**src/rtl/fetch_ctrl.sv**
```systemverilog
// Instruction-fetch control: arbitrates halt/exception/multi-cycle/branch requests
// and drives the PC interface. Optional post-branch bubble via `BRANCH_BUBBLE_EN.
module fetch_ctrl #(
    parameter int TGT_W   = 3,
    parameter int STALL_W = 3
) (
    input  logic               CLK,
    input  logic               Init_n,
    input  logic               start,
    input  logic               br_req,
    input  logic               br_cond,
    input  logic [TGT_W-1:0]   br_tgt,
    input  logic               mc_req,
    input  logic [STALL_W-1:0] mc_cycles,
    input  logic               ovf_pos,
    input  logic               ovf_neg,
    input  logic               halt_req,
    output logic               Branch,
    output logic [TGT_W-1:0]   Target,
    output logic               Stall,
    output logic               done,
    output logic [1:0]         exp_error,
    output logic               squash
);

    localparam logic [2:0] S_IDLE   = 3'd0;
    localparam logic [2:0] S_RUN    = 3'd1;
    localparam logic [2:0] S_STALL  = 3'd2;
    localparam logic [2:0] S_EXC    = 3'd3;
    localparam logic [2:0] S_HALT   = 3'd4;
`ifdef BRANCH_BUBBLE_EN
    localparam logic [2:0] S_BUBBLE = 3'd5;
`endif

    localparam logic [STALL_W-1:0] CNT_ONE = {{(STALL_W-1){1'b0}}, 1'b1};

    logic [2:0]         state, state_nxt;
    logic [STALL_W-1:0] count, count_nxt;
    logic [1:0]         err_q, err_nxt;
    logic               taken;

    always_comb begin
        state_nxt = state;
        count_nxt = count;
        err_nxt   = 2'b00;
        taken     = 1'b0;
        case (state)
            S_IDLE: begin
                if (start) state_nxt = S_RUN;
            end
            S_RUN: begin
                // Fixed priority; anything below the winner is dropped this cycle.
                if (halt_req) begin
                    state_nxt = S_HALT;
                end else if (ovf_pos || ovf_neg) begin
                    state_nxt = S_EXC;
                    err_nxt   = ovf_pos ? 2'b01 : 2'b10;
                end else if (mc_req) begin
                    state_nxt = S_STALL;
                    count_nxt = (mc_cycles == '0) ? CNT_ONE : mc_cycles;
                end else if (br_req && br_cond) begin
                    taken = 1'b1;
`ifdef BRANCH_BUBBLE_EN
                    state_nxt = S_BUBBLE;
`endif
                end
            end
            S_STALL: begin
                count_nxt = count - CNT_ONE;
                if (count <= CNT_ONE) begin
                    count_nxt = '0;
                    state_nxt = S_RUN;
                end
            end
            S_EXC:    state_nxt = S_RUN;
            S_HALT:   state_nxt = S_HALT;
`ifdef BRANCH_BUBBLE_EN
            S_BUBBLE: state_nxt = S_RUN;
`endif
            default:  state_nxt = S_IDLE;
        endcase
    end

    always_ff @(posedge CLK or negedge Init_n) begin
        if (!Init_n) begin
            state <= S_IDLE;
            count <= '0;
            err_q <= 2'b00;
        end else begin
            state <= state_nxt;
            count <= count_nxt;
            err_q <= err_nxt;
        end
    end

    assign Branch    = taken;
    assign Target    = taken ? br_tgt : '0;
    assign done      = (state == S_HALT);
    assign exp_error = err_q;

`ifdef BRANCH_BUBBLE_EN
    assign Stall  = (state == S_IDLE) || (state == S_STALL) || (state == S_BUBBLE);
    assign squash = (state == S_BUBBLE);
`else
    assign Stall  = (state == S_IDLE) || (state == S_STALL);
    assign squash = 1'b0;
`endif

endmodule

```
**config.mk**
```make
export PLATFORM = ihp-sg13g2
export DESIGN_NAME = fetch_ctrl
export DESIGN_NICKNAME = d
export VERILOG_FILES = /design/src/rtl/fetch_ctrl.sv
export SDC_FILE = /design/constraint.sdc
export NUM_CORES = 1
export LEC_CHECK = 0
export ABC_AREA = 1
export BUFFER_PORTS_ARGS = -buffer_cell sg13g2_buf_2
export CELL_PAD_IN_SITES_DETAIL_PLACEMENT = 2
export CELL_PAD_IN_SITES_GLOBAL_PLACEMENT = 2
export CORE_AREA = 25 25 88 91
export DETAILED_ROUTE_END_ITERATION = 6
export DIE_AREA = 0 0 113 116
export PLACE_DENSITY = 0.82
export SYNTH_ARGS = -nofsm -noshare
export SYNTH_HDL_FRONTEND = slang
export SYNTH_SLANG_ARGS = --single-unit
```
**constraint.sdc**
```tcl
create_clock -name CLK -period 0.9 [get_ports CLK]
set_input_delay 0.18 -clock CLK [delete_from_list [all_inputs] [get_ports CLK]]
set_output_delay 0.18 -clock CLK [all_outputs]
set_load 0.01 [all_outputs]
```
**ihp-sg13g2_excerpts/config.mk**
```make
# From ihp-sg13g2/config.mk (excerpt)
# The design's config.mk overrides what is set with ?=.
export DONT_USE_CELLS += \
sg13g2_lgcp_1 \
sg13g2_sighold \
sg13g2_slgcp_1 \
sg13g2_dfrbp_2
export CORE_MARGIN ?= 17.5
export PLACE_DENSITY ?= 0.65
export MIN_ROUTING_LAYER    ?= Metal2
export MAX_ROUTING_LAYER    ?= Metal5
```
**ihp-sg13g2_excerpts/tech.lef**
```lef
# From ihp-sg13g2/lef/sg13g2_tech.lef (excerpt)
LAYER Metal1
  TYPE ROUTING ;
  DIRECTION HORIZONTAL ;
  PITCH 0.42 ;
  WIDTH 0.16 ;
END Metal1
LAYER Metal2
  TYPE ROUTING ;
  DIRECTION VERTICAL ;
  PITCH 0.48 ;
  WIDTH 0.20 ;
END Metal2
LAYER Metal3
  TYPE ROUTING ;
  DIRECTION HORIZONTAL ;
  PITCH 0.42 ;
  WIDTH 0.20 ;
END Metal3
LAYER Metal4
  TYPE ROUTING ;
  DIRECTION VERTICAL ;
  PITCH 0.48 ;
  WIDTH 0.20 ;
END Metal4
LAYER Metal5
  TYPE ROUTING ;
  DIRECTION HORIZONTAL ;
  PITCH 0.42 ;
  WIDTH 0.20 ;
END Metal5
# From ihp-sg13g2/lef/sg13g2_stdcell.lef (excerpt)
SITE CoreSite
  CLASS CORE ;
  SIZE 0.48 BY 3.78 ;
END CoreSite
```
**ihp-sg13g2_excerpts/setRC.tcl**
```tcl
# From ihp-sg13g2/setRC.tcl (excerpt)
# Resistance in kohm and capacitance in pF, per um of wire. Final timing uses extracted values instead.
set_layer_rc -layer Metal2 -resistance 2.53519E-03 -capacitance 1.69121E-04
set_layer_rc -layer Metal3 -resistance 1.54329E-03 -capacitance 1.82832E-04
set_layer_rc -layer Metal4 -resistance 6.31424E-04 -capacitance 1.66454E-04
set_layer_rc -layer Metal5 -resistance 6.84051E-04 -capacitance 8.57431E-05
set_wire_rc -signal -resistance 2.07259E-03 -capacitance 1.73072E-04
set_wire_rc -clock -resistance 2.48603E-03 -capacitance 1.44812E-04
```
**ihp-sg13g2_excerpts/cells.lib**
```liberty
/* An excerpt, not the whole library; the values are those that the flow read. Cells: for some kinds
   of gate, the type with the most total area after synthesis (run 1). It also covers part of the
   worst setup path after synthesis (run 1). Delay tables are given for some arcs of that path.
   Everything else is left out. */
/* ihp-sg13g2/lib/sg13g2_stdcell_typ_1p20V_25C.lib */
library (sg13g2_stdcell_typ_1p20V_25C) {
  delay_model : table_lookup;
  capacitive_load_unit (1,pf);
  leakage_power_unit : "1pW";
  time_unit : "1ns";
  voltage_unit : "1V";
  nom_temperature : 25;
  nom_voltage : 1.2;
  operating_conditions (sg13g2_stdcell_typ_1p20V_25C) {
    process : 1;
    temperature : 25;
    voltage : 1.2;
  }
  lu_table_template (TIMING_DELAY_7x7ds1) {
    variable_1 : input_net_transition;
    variable_2 : total_output_net_capacitance;
  }
  cell (sg13g2_dfrbpq_1) {
    area : 48.9888;
    cell_leakage_power : 510.516;
    pin (Q) {
      direction : "output";
      function : "IQ";
    }
    pin (CLK) {
      direction : "input";
      capacitance : 0.00276968;
      rise_capacitance : 0.00296935;
      fall_capacitance : 0.00253673;
    }
    pin (D) {
      direction : "input";
      capacitance : 0.00141962;
      rise_capacitance : 0.00140953;
      fall_capacitance : 0.00142972;
    }
    pin (RESET_B) {
      direction : "input";
      capacitance : 0.00508666;
      rise_capacitance : 0.00509659;
      fall_capacitance : 0.00507838;
    }
    ff (IQ,IQN) {
      clear : "RESET_B'";
      clocked_on : "CLK";
      next_state : "D";
    }
  }
  cell (sg13g2_inv_1) {
    area : 5.4432;
    cell_leakage_power : 63.0032;
    pin (Y) {
      direction : "output";
      function : "!(A)";
    }
    pin (A) {
      direction : "input";
      capacitance : 0.00286745;
      rise_capacitance : 0.0029192;
      fall_capacitance : 0.00281571;
    }
  }
  cell (sg13g2_nand2_1) {
    area : 7.2576;
    cell_leakage_power : 81.2456;
    pin (Y) {
      direction : "output";
      function : "!(A*B)";
    }
    pin (A) {
      direction : "input";
      capacitance : 0.00288593;
      rise_capacitance : 0.00292764;
      fall_capacitance : 0.00284422;
    }
    pin (B) {
      direction : "input";
      capacitance : 0.00297812;
      rise_capacitance : 0.00309603;
      fall_capacitance : 0.0028602;
    }
  }
  cell (sg13g2_nand2b_2) {
    area : 14.5152;
    pin (Y) {
      direction : "output";
      function : "!(!A_N*B)";
      timing () {
        related_pin : "B";
        timing_sense : negative_unate;
        timing_type : combinational;
        cell_fall (TIMING_DELAY_7x7ds1) {
          index_1 ("0.0186, 0.0966, 0.174, 0.3294, 0.6408, 1.263, 2.5074");
          index_2 ("0.001, 0.0468, 0.078, 0.1296, 0.216, 0.36, 0.6");
          values ( \
            "0.0274965, 0.129096, 0.195818, 0.305778, 0.489816, 0.795967, 1.30659", \
            "0.0485484, 0.170376, 0.237851, 0.348011, 0.532262, 0.838785, 1.34963", \
            "0.0602434, 0.206255, 0.277839, 0.389677, 0.573805, 0.880281, 1.39175", \
            "0.0761152, 0.262702, 0.346226, 0.467526, 0.655995, 0.963397, 1.47363", \
            "0.099079, 0.347005, 0.453088, 0.598841, 0.810331, 1.13004, 1.64208", \
            "0.131598, 0.468002, 0.607383, 0.796731, 1.05601, 1.42521, 1.97253", \
            "0.178514, 0.631787, 0.824381, 1.07649, 1.41881, 1.88333, 2.53376" \
          );
        }
      }
    }
    pin (A_N) {
      direction : "input";
      capacitance : 0.00219968;
      rise_capacitance : 0.00223209;
      fall_capacitance : 0.00216728;
    }
    pin (B) {
      direction : "input";
      capacitance : 0.00561566;
      rise_capacitance : 0.00570838;
      fall_capacitance : 0.00552294;
    }
  }
  cell (sg13g2_nor2_1) {
    area : 7.2576;
    cell_leakage_power : 82.9235;
    pin (Y) {
      direction : "output";
      function : "!(A+B)";
    }
    pin (A) {
      direction : "input";
      capacitance : 0.00304068;
      rise_capacitance : 0.00301218;
      fall_capacitance : 0.00306918;
    }
    pin (B) {
      direction : "input";
      capacitance : 0.00291906;
      rise_capacitance : 0.00299277;
      fall_capacitance : 0.00284534;
    }
  }
  cell (sg13g2_nor2b_1) {
    area : 9.072;
    pin (Y) {
      direction : "output";
      function : "!(A+!B_N)";
      timing () {
        related_pin : "A";
        timing_sense : negative_unate;
        timing_type : combinational;
        cell_rise (TIMING_DELAY_7x7ds1) {
          index_1 ("0.0186, 0.0966, 0.174, 0.3294, 0.6408, 1.263, 2.5074");
          index_2 ("0.001, 0.0234, 0.039, 0.0648, 0.108, 0.18, 0.3");
          values ( \
            "0.035322, 0.168088, 0.258256, 0.406608, 0.655046, 1.06863, 1.75833", \
            "0.0582541, 0.20336, 0.293643, 0.442558, 0.691437, 1.1055, 1.79641", \
            "0.0706163, 0.236802, 0.328509, 0.477004, 0.725775, 1.13966, 1.83025", \
            "0.0874777, 0.29499, 0.396034, 0.549591, 0.798989, 1.21307, 1.90281", \
            "0.110197, 0.382883, 0.507566, 0.682776, 0.945476, 1.363, 2.05223", \
            "0.139934, 0.503086, 0.664438, 0.88547, 1.19399, 1.64713, 2.34657", \
            "0.178388, 0.659803, 0.878622, 1.17002, 1.56731, 2.11396, 2.89765" \
          );
        }
      }
    }
    pin (A) {
      direction : "input";
      capacitance : 0.00292348;
      rise_capacitance : 0.00299738;
      fall_capacitance : 0.00284958;
    }
    pin (B_N) {
      direction : "input";
      capacitance : 0.00226593;
      rise_capacitance : 0.00229613;
      fall_capacitance : 0.00223574;
    }
  }
}
```
## After elaboration in Yosys (flattened, before gate mapping)

Cells that the tools add are included.

| storage, ports and cells | value |
|---|---|
| bits in latches | 0 |
| bits in registers | 8 |
| input port bits | 15 |
| RAM bits | 0 |
| ROM bits | 0 |
| output and inout bits | 9 |
| memories kept | 0 |

| operators by class | value |
|---|---|
| order comparisons | 1 |
| bitwise gates (word level) | 0 |
| reductions and logical operators | 8 |
| add/sub/neg operators | 1 |
| div/mod/pow operators | 0 |
| muxes and demuxes | 22 |
| equal/unequal tests | 10 |
| multipliers | 0 |
| shift operators | 0 |

Operators by type and width:

| operator | count |
|---|---|
| $mux W3 | 11 |
| $pmux W3 S5 | 1 |
| $ne A2 B2 Y1 const B | 5 |
| $mux W2 | 4 |
| $eq A3 B2 Y1 const B | 2 |
| $logic_not A3 Y1 | 2 |
| $pmux W3 S2 | 1 |
| $mux W1 | 5 |
| $ne A4 B4 Y1 const B | 1 |
| $reduce_and A4 Y1 | 1 |
| $eq A3 B1 Y1 const B | 1 |
| $eq A3 B3 Y1 const B | 1 |
| $le A3 B1 Y1 const B | 1 |
| $reduce_and A3 Y1 | 1 |
| $sub A3 B1 Y3 const B | 1 |
| $logic_or A1 B1 Y1 | 2 |
| $reduce_bool A2 Y1 | 1 |
| $logic_and A1 B1 Y1 | 1 |

## Logic depth before layout (Yosys ltp)

Gate-level depths: netlist (run 1).

| logic depth | value |
|---|---|
| word-level depth | 7 |
| depth in mapped cells | 7 |
| gate-level depth less buffers | 7 |

## Worst setup path before layout (run 1)

No wires, ideal clock.

| timing path | value |
|---|---|
| path kind | register to output |
| from | reg state[1] |
| to | out Target[0] |
| data required time | 0.720 ns |
| arrival time | 0.691 ns |
| path slack | 0.029 ns |
| path buffers | 0 |
| cell stages (with the launch flop) | 6 |
| path through | dfrbpq_1 > nor3_1 > nand2_1 > nor2_2 > nand2b_2 > nor2b_1 |

| between the ends | value |
|---|---|
| longest elaborated chain between the ends | 3 |

Ends and longest elaborated chain:

| element | RTL line | text |
|---|---|---|
| start: declaration | 37 | `logic [2:0] state, state_nxt;` |
| start signal: assignment | 90 | `state <= state_nxt;` |
| $eq A3 B1 Y1 | 47 | `case (state)` |
| $mux W1 | 47 |  |
| $mux W3 | 97 | `assign Target = taken ? br_tgt : '0;` |
| end: declaration | 19 | `output logic [TGT_W-1:0] Target,` |

Every way passes these cells.

## Worst setup path after layout (run 1)

| timing path | value |
|---|---|
| from | reg state[0] |
| to | out Branch |

| between the ends | value |
|---|---|
| longest elaborated chain between the ends | 2 |

Ends and longest elaborated chain:

| element | RTL line | text |
|---|---|---|
| $eq A3 B1 Y1 | 47 |  |
| $mux W1 | 47 |  |
| end: declaration | 18 | `output logic Branch,` |

Every way passes these cells.

## Use of the excerpt's cells after synthesis (run 1)

Instances and area:

| cell | count | area (um^2) |
|---|---|---|
| dfrbpq_1 | 8 | 391.9 |
| nand2_1 | 25 | 181.4 |
| inv_1 | 11 | 59.9 |
| nor2_1 | 5 | 36.3 |
| nor2b_1 | 3 | 27.2 |
| nand2b_2 | 1 | 14.5 |
| types not in the excerpt (13) | 23 | 234.1 |
| all cells | 76 | 945.3 |

## Slew, load and delay along the worst setup path after synthesis (run 1)

No wires, ideal clock.

| start of the path | value |
|---|---|
| path kind | register to output |
| launch clock arrival | 0.0000 ns |

Arcs:

| cell | arc | edge in and out | input slew (ns) | load (pF) | cell delay (ns) | output arrival (ns) |
|---|---|---|---|---|---|---|
| dfrbpq_1 | CLK to Q | rise to fall | 0.0000 | 0.0254 | 0.2046 | 0.2046 |
| nor3_1 | A to Y | fall to rise | 0.0848 | 0.0056 | 0.1399 | 0.3446 |
| nand2_1 | A to Y | rise to fall | 0.1125 | 0.0083 | 0.0938 | 0.4384 |
| nor2_2 | B to Y | fall to rise | 0.0737 | 0.0116 | 0.0824 | 0.5208 |
| nand2b_2 | B to Y | rise to fall | 0.0737 | 0.0114 | 0.0686 | 0.5894 |
| nor2b_1 | A to Y | fall to rise | 0.0553 | 0.0100 | 0.1018 | 0.6912 |

| at the end point | value |
|---|---|
| arrival time | 0.6912 ns |
| data required time | 0.7200 ns |
| path slack | 0.0288 ns |

==> results of run 1 <==
routing by layer:
layer / wire length [um] / vias to the layer above / share of wire, %
Metal1: - / 327 / -
Metal2: 1659 / 233 / 62
Metal3: 1036 / 0 / 38
Metal4: 0 / 0 / 0
Metal5: 0 / - / 0
worst paths after layout:
check / endpoint / depth (start not counted) / slack [ps] / from
max: Branch / 8 / -150 / state[0]$_DFFE_PN0P_
min: exp_error[1]$_DFF_PN0_ / 2 / 150 / ovf_pos
max reg2reg: state[2]$_DFFE_PN0P_ / 8 / -30 / state[2]$_DFFE_PN0P_
min reg2reg: count[2]$_DFFE_PN0P_ / 2 / 350 / count[2]$_DFFE_PN0P_
max in group asynchronous: exp_error[0]$_DFF_PN0_ / 1 / 600 / Init_n
min in group asynchronous: state[2]$_DFFE_PN0P_ / 1 / 280 / Init_n
power breakdown:
group | total (uW) | switching [uW] | internal, uW
clock | 133 | 67.6 | 65.7
sequential | 742 | 64.7 | 678
combinational | 718 | 362 | 355
cell type report:
class,count,area (um^2),share of cell area [%]
flip-flops and latches,8,397.4,28.55
clock buffers,3,27.22,1.956
tie cells,1,7.258,0.5215
inverters,12,72.58,5.215
multi-input cells,54,500.8,35.98
repair buffers,44,386.5,27.77
through the flow:
step | hold WS, ps | worst slack, ps | setup TNS, ps | std cells | power, uW
floorplan | 235.9 | 28.81 | 0 | 76 | 1070
global placement | 310.8 | 8.684 | 0 | 111 | 1337
detailed placement | 312.3 | -41.79 | -118.6 | 111 | 1376
CTS | 153.0 | -135.3 | -657.4 | 120 | 1550
global route | 143.8 | -279.6 | -1971 | 122 | 1731
finish | 155.0 | -154.4 | -779.6 | 122 | 1593
registers in the layout (all words and copies together), names as in the netlist:
signal     flops
count          3
exp_error      2
state          3
layout by cell type (no fill, tap or decap):
master and n:
buf_1 18, nand2_1 21, tielo 1, inv_4 1
nor2b_2 1, nand2b_2 1, nand2_2 6, nand3_1 6
buf_8 1, dfrbpq_2 3, inv_2 1, o21ai_1 3
buf_4 1, dfrbpq_1 5, a21o_1 1, xnor2_1 1
nand2b_1 1, nor2_2 3, inv_1 10, nor2_1 4
nor3_2 3, nor2b_1 3, buf_2 27
logic make-up after synthesis:
kind of cell / after synthesis
and+or+nand+nor: 49
buffers and inverters: 13
DFF: 8
AOI/OAI and AO/OA: 4
xor gates and xnor gates: 1
other: 1
what timing repair did:
action,CTS,global route
hold buffers,0,0
pin swaps,1,1
setup buffers,8,2
setup endpoints to repair,9,13
resized for setup,9,6
critical path: stages, from the launching register on:
cell and delay (ps):
dfrbpq_2 190, inv_2 30, nor3_2 100, nand2_2 80
nor2_2 70, nand2b_2 70, buf_1 80, inv_1 30
buf_2 80
==> key figures, run 1 <==
Status
  – Status: complete, but fails checks
  – Violated checks: setup timing

Synthesis
  – Post-synthesis xor/xnor area fraction: about 1.5%
  – Post-Synthesis Cells: 76
  – Compound-Gate Fraction of Synth Area: 4.223%
  – Synth cell count leaders: 25 x nand2_1, 11 x inv_1, 8 x dfrbpq_1
  – Main combinational cell family by area after synthesis: simple AND/OR/NAND/NOR gates
  – Synth top area share: 41.46%
  – Synth Net Count: 91
  – Post-synthesis mux area share: 0%
  – Number of synthesized register bits: 8
  – Yosys cell types: 19
  – Avg Inst Size Synth: about 12 um^2
  – Most frequent cell after synthesis: nand2_1
  – Post-Synthesis Cell Area: between 900 and 1000 um^2
  – Leading area contributor after synthesis: dfrbpq_1
  – Synth area leaders: dfrbpq_1 41%, nand2_1 19%, inv_1 6.3%, nand3_1 5.8%, nor2_1 3.8%
  – Top_reg_cell synth: dfrbpq_1
  – YS warnings: 1
  – Simple-Gate Fraction of Synth Area: 43.76%
  – Register area share after synthesis: slightly above 40%

Place
  – Port bufs: 22
  – GPL Wtd Cong: approximately 0.52
  – Post-DP HPWL: between 2000 and 2500 um
  – Placed Instance Area: 1257 um^2

Pwr
  – Max rail drop VDD: slightly above 7000 uV
  – Power per cell area: between 1000 and 1500 nW/um^2
  – Leakage power: 0.1630 uW

Finish
  – Fill count: 310
  – Share of post-route cells with drive strength above 1: between 30% and 40%
  – Final net count: 139
  – Syn-to-layout area delta: 47.22%
  – Antenna diodes: 0
  – Final Instance Area: about 1400 um^2
  – Final Util: 34.71%

STA
  – Headroom to the max-slew limit: ~95%
  – Least-Margin Pin Slew: 122.9 ps
  – RSZ-0062 raised after global routing: yes
  – Hold Violations, Final: 0
  – Achievable Freq: 0.9484 GHz
  – Period utilization: 117.2%
  – Skew final: 2.115 ps
  – Final-report max-slew violation count: 0
  – Final min period: 1054 ps
  – Setup slack after layout: -154.4 ps
  – Final setup violation count: 11
  – Max-fanout violation count: 0

Worst setup path
  – Crit Path Max Fanout: 4
  – Crit path capture type: output port
  – Crit start category: register
  – Setup CP Type: register to output port
  – Data required time of the worst path: 720 ps
  – WP data arrival: 870 ps

Floorplan
  – Die ar.: between 10000 and 15000 um^2
  – Tapcell count: 0
  – Initial core utilization: 23.57%
  – Num ports: 24
  – Die H: 116 um
  – Core footprint: 4010 um^2
  – Die Wd: between 100 and 150 um
  – Row cnt: 17

Drt
  – Routed vias/inst: 4.590
  – Antenna-violating nets left: 0
  – DR vias: 560
  – Routed WL: between 2000 and 3000 um
  – Post-route DRC: 0
  – DRT iter0 DRCs: 30
  – Routed length per placed instance: 22.09 um
  – DR pass1 iterations: 4

Global route
  – Metal3 GRT Util: 4.199%
  – GR Util Metal2: approximately 8%
  – Largest net degree at the start of global routing: 9
  – GR Util Metal4: 0%
  – Total grt overflow: 0
  – First-pass GRT wire length: 4248 um
  – Gr usage total: under 10%
  – Vias in the first global route: 635
  – Initial antenna violation count: 0
  – GRT busiest layer: Metal2

CTS
  – CTS tree: built
  – Total clock sinks: 8
  – Reg clk slew, reported paths: 40 ps
  – H-tree depth: 1
  – Buffer levels on the longest clock path: 2
  – Worst skew pair latency: 150 ps
  – CTS root buf: buf_2
  – CTS buffer count: 3

Run
  – Max cap viols: 0

Hold path
  – Hold WC Path Type: primary input to register
Power figures use the tool's default switching activity.
==> inputs of run 2 (changes only) <==
- ABC_AREA: 1 -> default
- PLACE_DENSITY: 0.82 -> 0.75
- SKIP_CTS_REPAIR_TIMING: default -> 1
==> key figures, run 2 <==
Synthesis
  – Yosys cell types: 21
  – Synth top area share: 46.55%
  – Avg Inst Size Synth: 14.77 um^2
  – Most frequent cell after synthesis: dfrbpq_1
  – Synth Net Count: 72
  – Post-Synthesis Cell Area: approximately 840 um^2
  – Main combinational cell family by area after synthesis: simple AND/OR/NAND/NOR gates
  – Simple-Gate Fraction of Synth Area: 36.21%
  – Compound-Gate Fraction of Synth Area: 10.13%
  – Synth area leaders: dfrbpq_1 47%, o21ai_1 6.5%, nand3_1 5.4%, nand4_1 5.2%, nor2_1 3.4%
  – Top_reg_cell synth: dfrbpq_1
  – Number of synthesized register bits: 8
  – Register area share after synthesis: 46.55%
  – Leading area contributor after synthesis: dfrbpq_1
  – Post-Synthesis Cells: 57
  – Synth cell count leaders: 8 x dfrbpq_1, 6 x o21ai_1, 5 x inv_1, 5 x nand3_1
  – Post-synthesis mux area share: about 2.2%
  – Post-synthesis xor/xnor area fraction: 0%
  – YS warnings: 1

Floorplan
  – Initial core utilization: between 20% and 30%
  – Tapcell count: 0
  – Die ar.: around 13000 um^2
  – Row cnt: 17
  – Die H: 116 um
  – Core footprint: approximately 4000 um^2
  – Num ports: 24
  – Die Wd: approximately 110 um

CTS
  – Buffer levels on the longest clock path: 2
  – CTS root buf: buf_2
  – Total clock sinks: 8
  – Worst skew pair latency: 160 ps
  – H-tree depth: 1
  – CTS tree: built
  – Reg clk slew, reported paths: roughly 40 ps
  – CTS buffer count: 3

Worst setup path
  – Data required time of the worst path: 720 ps
  – RR Endpoint: count[0]$_DFFE_PN0P_
  – Reg2reg setup slack: -40 ps
  – Origin of the critical flop-to-flop path: state[0]$_DFFE_PN0P_
  – Setup CP Type: register to output port
  – Crit path capture type: output port
  – WP data arrival: 920 ps
  – Crit start category: register
  – CP startpoint: state[0]$_DFFE_PN0P_
  – Crit Path Max Fanout: 4
  – R2R depth: 6
  – Critical path destination: Target[1]

Drt
  – Antenna-violating nets left: 0
  – Metal2 wire length: 1410 um
  – Routed wl Metal3: 1035 um
  – DR vias: 485
  – Uppermost routed layer: Metal4
  – Post-route DRC: 0
  – DR pass1 iterations: 4
  – Routed length per placed instance: approximately 26 um
  – DRT iter0 DRCs: 40
  – Routed WL: 2452 um
  – WL Metal4: roughly 6 um
  – Routed vias/inst: 5.160

Global route
  – Vias in the first global route: 568
  – Gr usage total: 2.708%
  – First-pass GRT wire length: about 3700 um
  – Largest net degree at the start of global routing: 9
  – Initial antenna violation count: 0
  – Total grt overflow: 0

STA
  – RSZ-0062 raised after global routing: yes
  – Hold Violations, Final: 0
  – Least-Margin Pin Slew: 134.8 ps
  – Final min period: between 1000 and 1500 ps
  – Period utilization: 121.7%
  – Setup slack after layout: -195.2 ps
  – Hold slack: 196.9 ps
  – Final setup violation count: 6
  – Final-report max-slew violation count: 0
  – Skew final: 12.66 ps
  – Max-fanout violation count: 0
  – Headroom to the max-slew limit: 94.62%
  – Achievable Freq: 0.9131 GHz

Finish
  – Share of post-route cells with drive strength above 1: a little under two fifths
  – Commonest non-fill, non-tap cell in the layout: buf_2
  – Syn-to-layout area delta: 40.30%
  – Commonest cells after routing, fill and taps aside: 26 x buf_2, 11 x buf_1, 6 x o21ai_1, 6 x dfrbpq_1, 5 x nand3_1
  – Antenna diodes: 0
  – Final Instance Area: ~1200 um^2
  – Fill count: 311
  – Final net count: 110

Place
  – Post-DP HPWL: 2171 um
  – Post-Place Worst Slack: -126.0 ps
  – GPL Wtd Cong: 0.5610
  – Port bufs: 22
  – Placed Instance Area: between 1000 and 1500 um^2

Status
  – Violated checks: setup timing
  – Status: complete, but fails checks

Pwr
  – Max rail drop VDD: 2661 uV
  – Power per cell area: between 500 and 600 nW/um^2
  – Leakage power: approximately 0.18 uW

Run
  – Max cap viols: 0

Hold path
  – Hold WC Path Type: primary input to register
-- run 2: changes by cell type in the layout (fill, tap and decap cells not counted), sizes merged, moves of 2 or more --
cell | previous run | this run
nor2 | 7 | 5
nand2 | 27 | 3
inv | 12 | 5
buf | 47 | 38
a21oi | 0 | 2
and2 | 0 | 3
nor2b | 4 | 1
nand4 | 0 | 4
and3 | 0 | 2
o21ai | 3 | 6
or2 | 0 | 3
-- run 2: per-stage QoR --
| stage | power (uW) | TNS (ps) | util, % | std cells |
|---|---|---|---|---|
| detailed placement | 512.3 | -509.1 | 28.19 | 89 |
| floorplan | 480.8 | -161.0 | - | 57 |
| global route | 682.2 | -1323 | 29.46 | 94 |
| finish | 664.5 | -736.5 | 29.46 | 94 |
| CTS | 666.3 | -952.9 | 29.05 | 93 |
| global placement | 510.2 | -378.8 | 28.19 | 89 |
-- run 2: final cells by class --
type,instances,area (um^2),share of cell area [%]
multi-input combinational,42,419.1,35.48
sequential,8,395.5,33.49
timing repair buffer,34,295.7,25.04
clock buffer,4,34.47,2.919
inverter,5,29.03,2.458
tie,1,7.258,0.6144
-- run 2: cells by family after synthesis --
family                 after synthesis
AND/OR/NAND/NOR                     32
flip-flops                           8
other                                1
multiplexers                         1
AO/OA/AOI/OAI                        9
buffers and inverters                6
-- run 2: worst min-delay path by stage --
stage	from	end	slack [ps]	depth (start not counted)
final	ovf_neg	exp_error[1]$_DFF_PN0_	200	2
after global routing	ovf_neg	exp_error[1]$_DFF_PN0_	200	2
after CTS	ovf_neg	exp_error[1]$_DFF_PN0_	190	2
after detailed placement	count[2]$_DFFE_PN0P_	count[2]$_DFFE_PN0P_	330	2
after global placement	count[2]$_DFFE_PN0P_	count[2]$_DFFE_PN0P_	310	2
after floorplan	ovf_pos	exp_error[0]$_DFF_PN0_	270	1
-- run 2: layer usage --
layer | vias up | track usage (%)
Metal5 | - | 0
Metal4 | 0 | 0
Metal1 | 275 | -
Metal3 | 2 | 3.919
Metal2 | 208 | 7.243
-- run 2: where the power goes --
part	switching (uW)	total [uW]	internal (uW)
logic	18.9	39.7	20.7
clock network	80.4	159	78.3
registers	0	466	466
total	99.3	664	565
-- run 2: critical path, cell delays in order, from the launching register on --
cell and delay (ps):
dfrbpq_2 190, nor2b_2 120, nand3_1 120, nor3_2 130, and2_1 120, buf_2 90
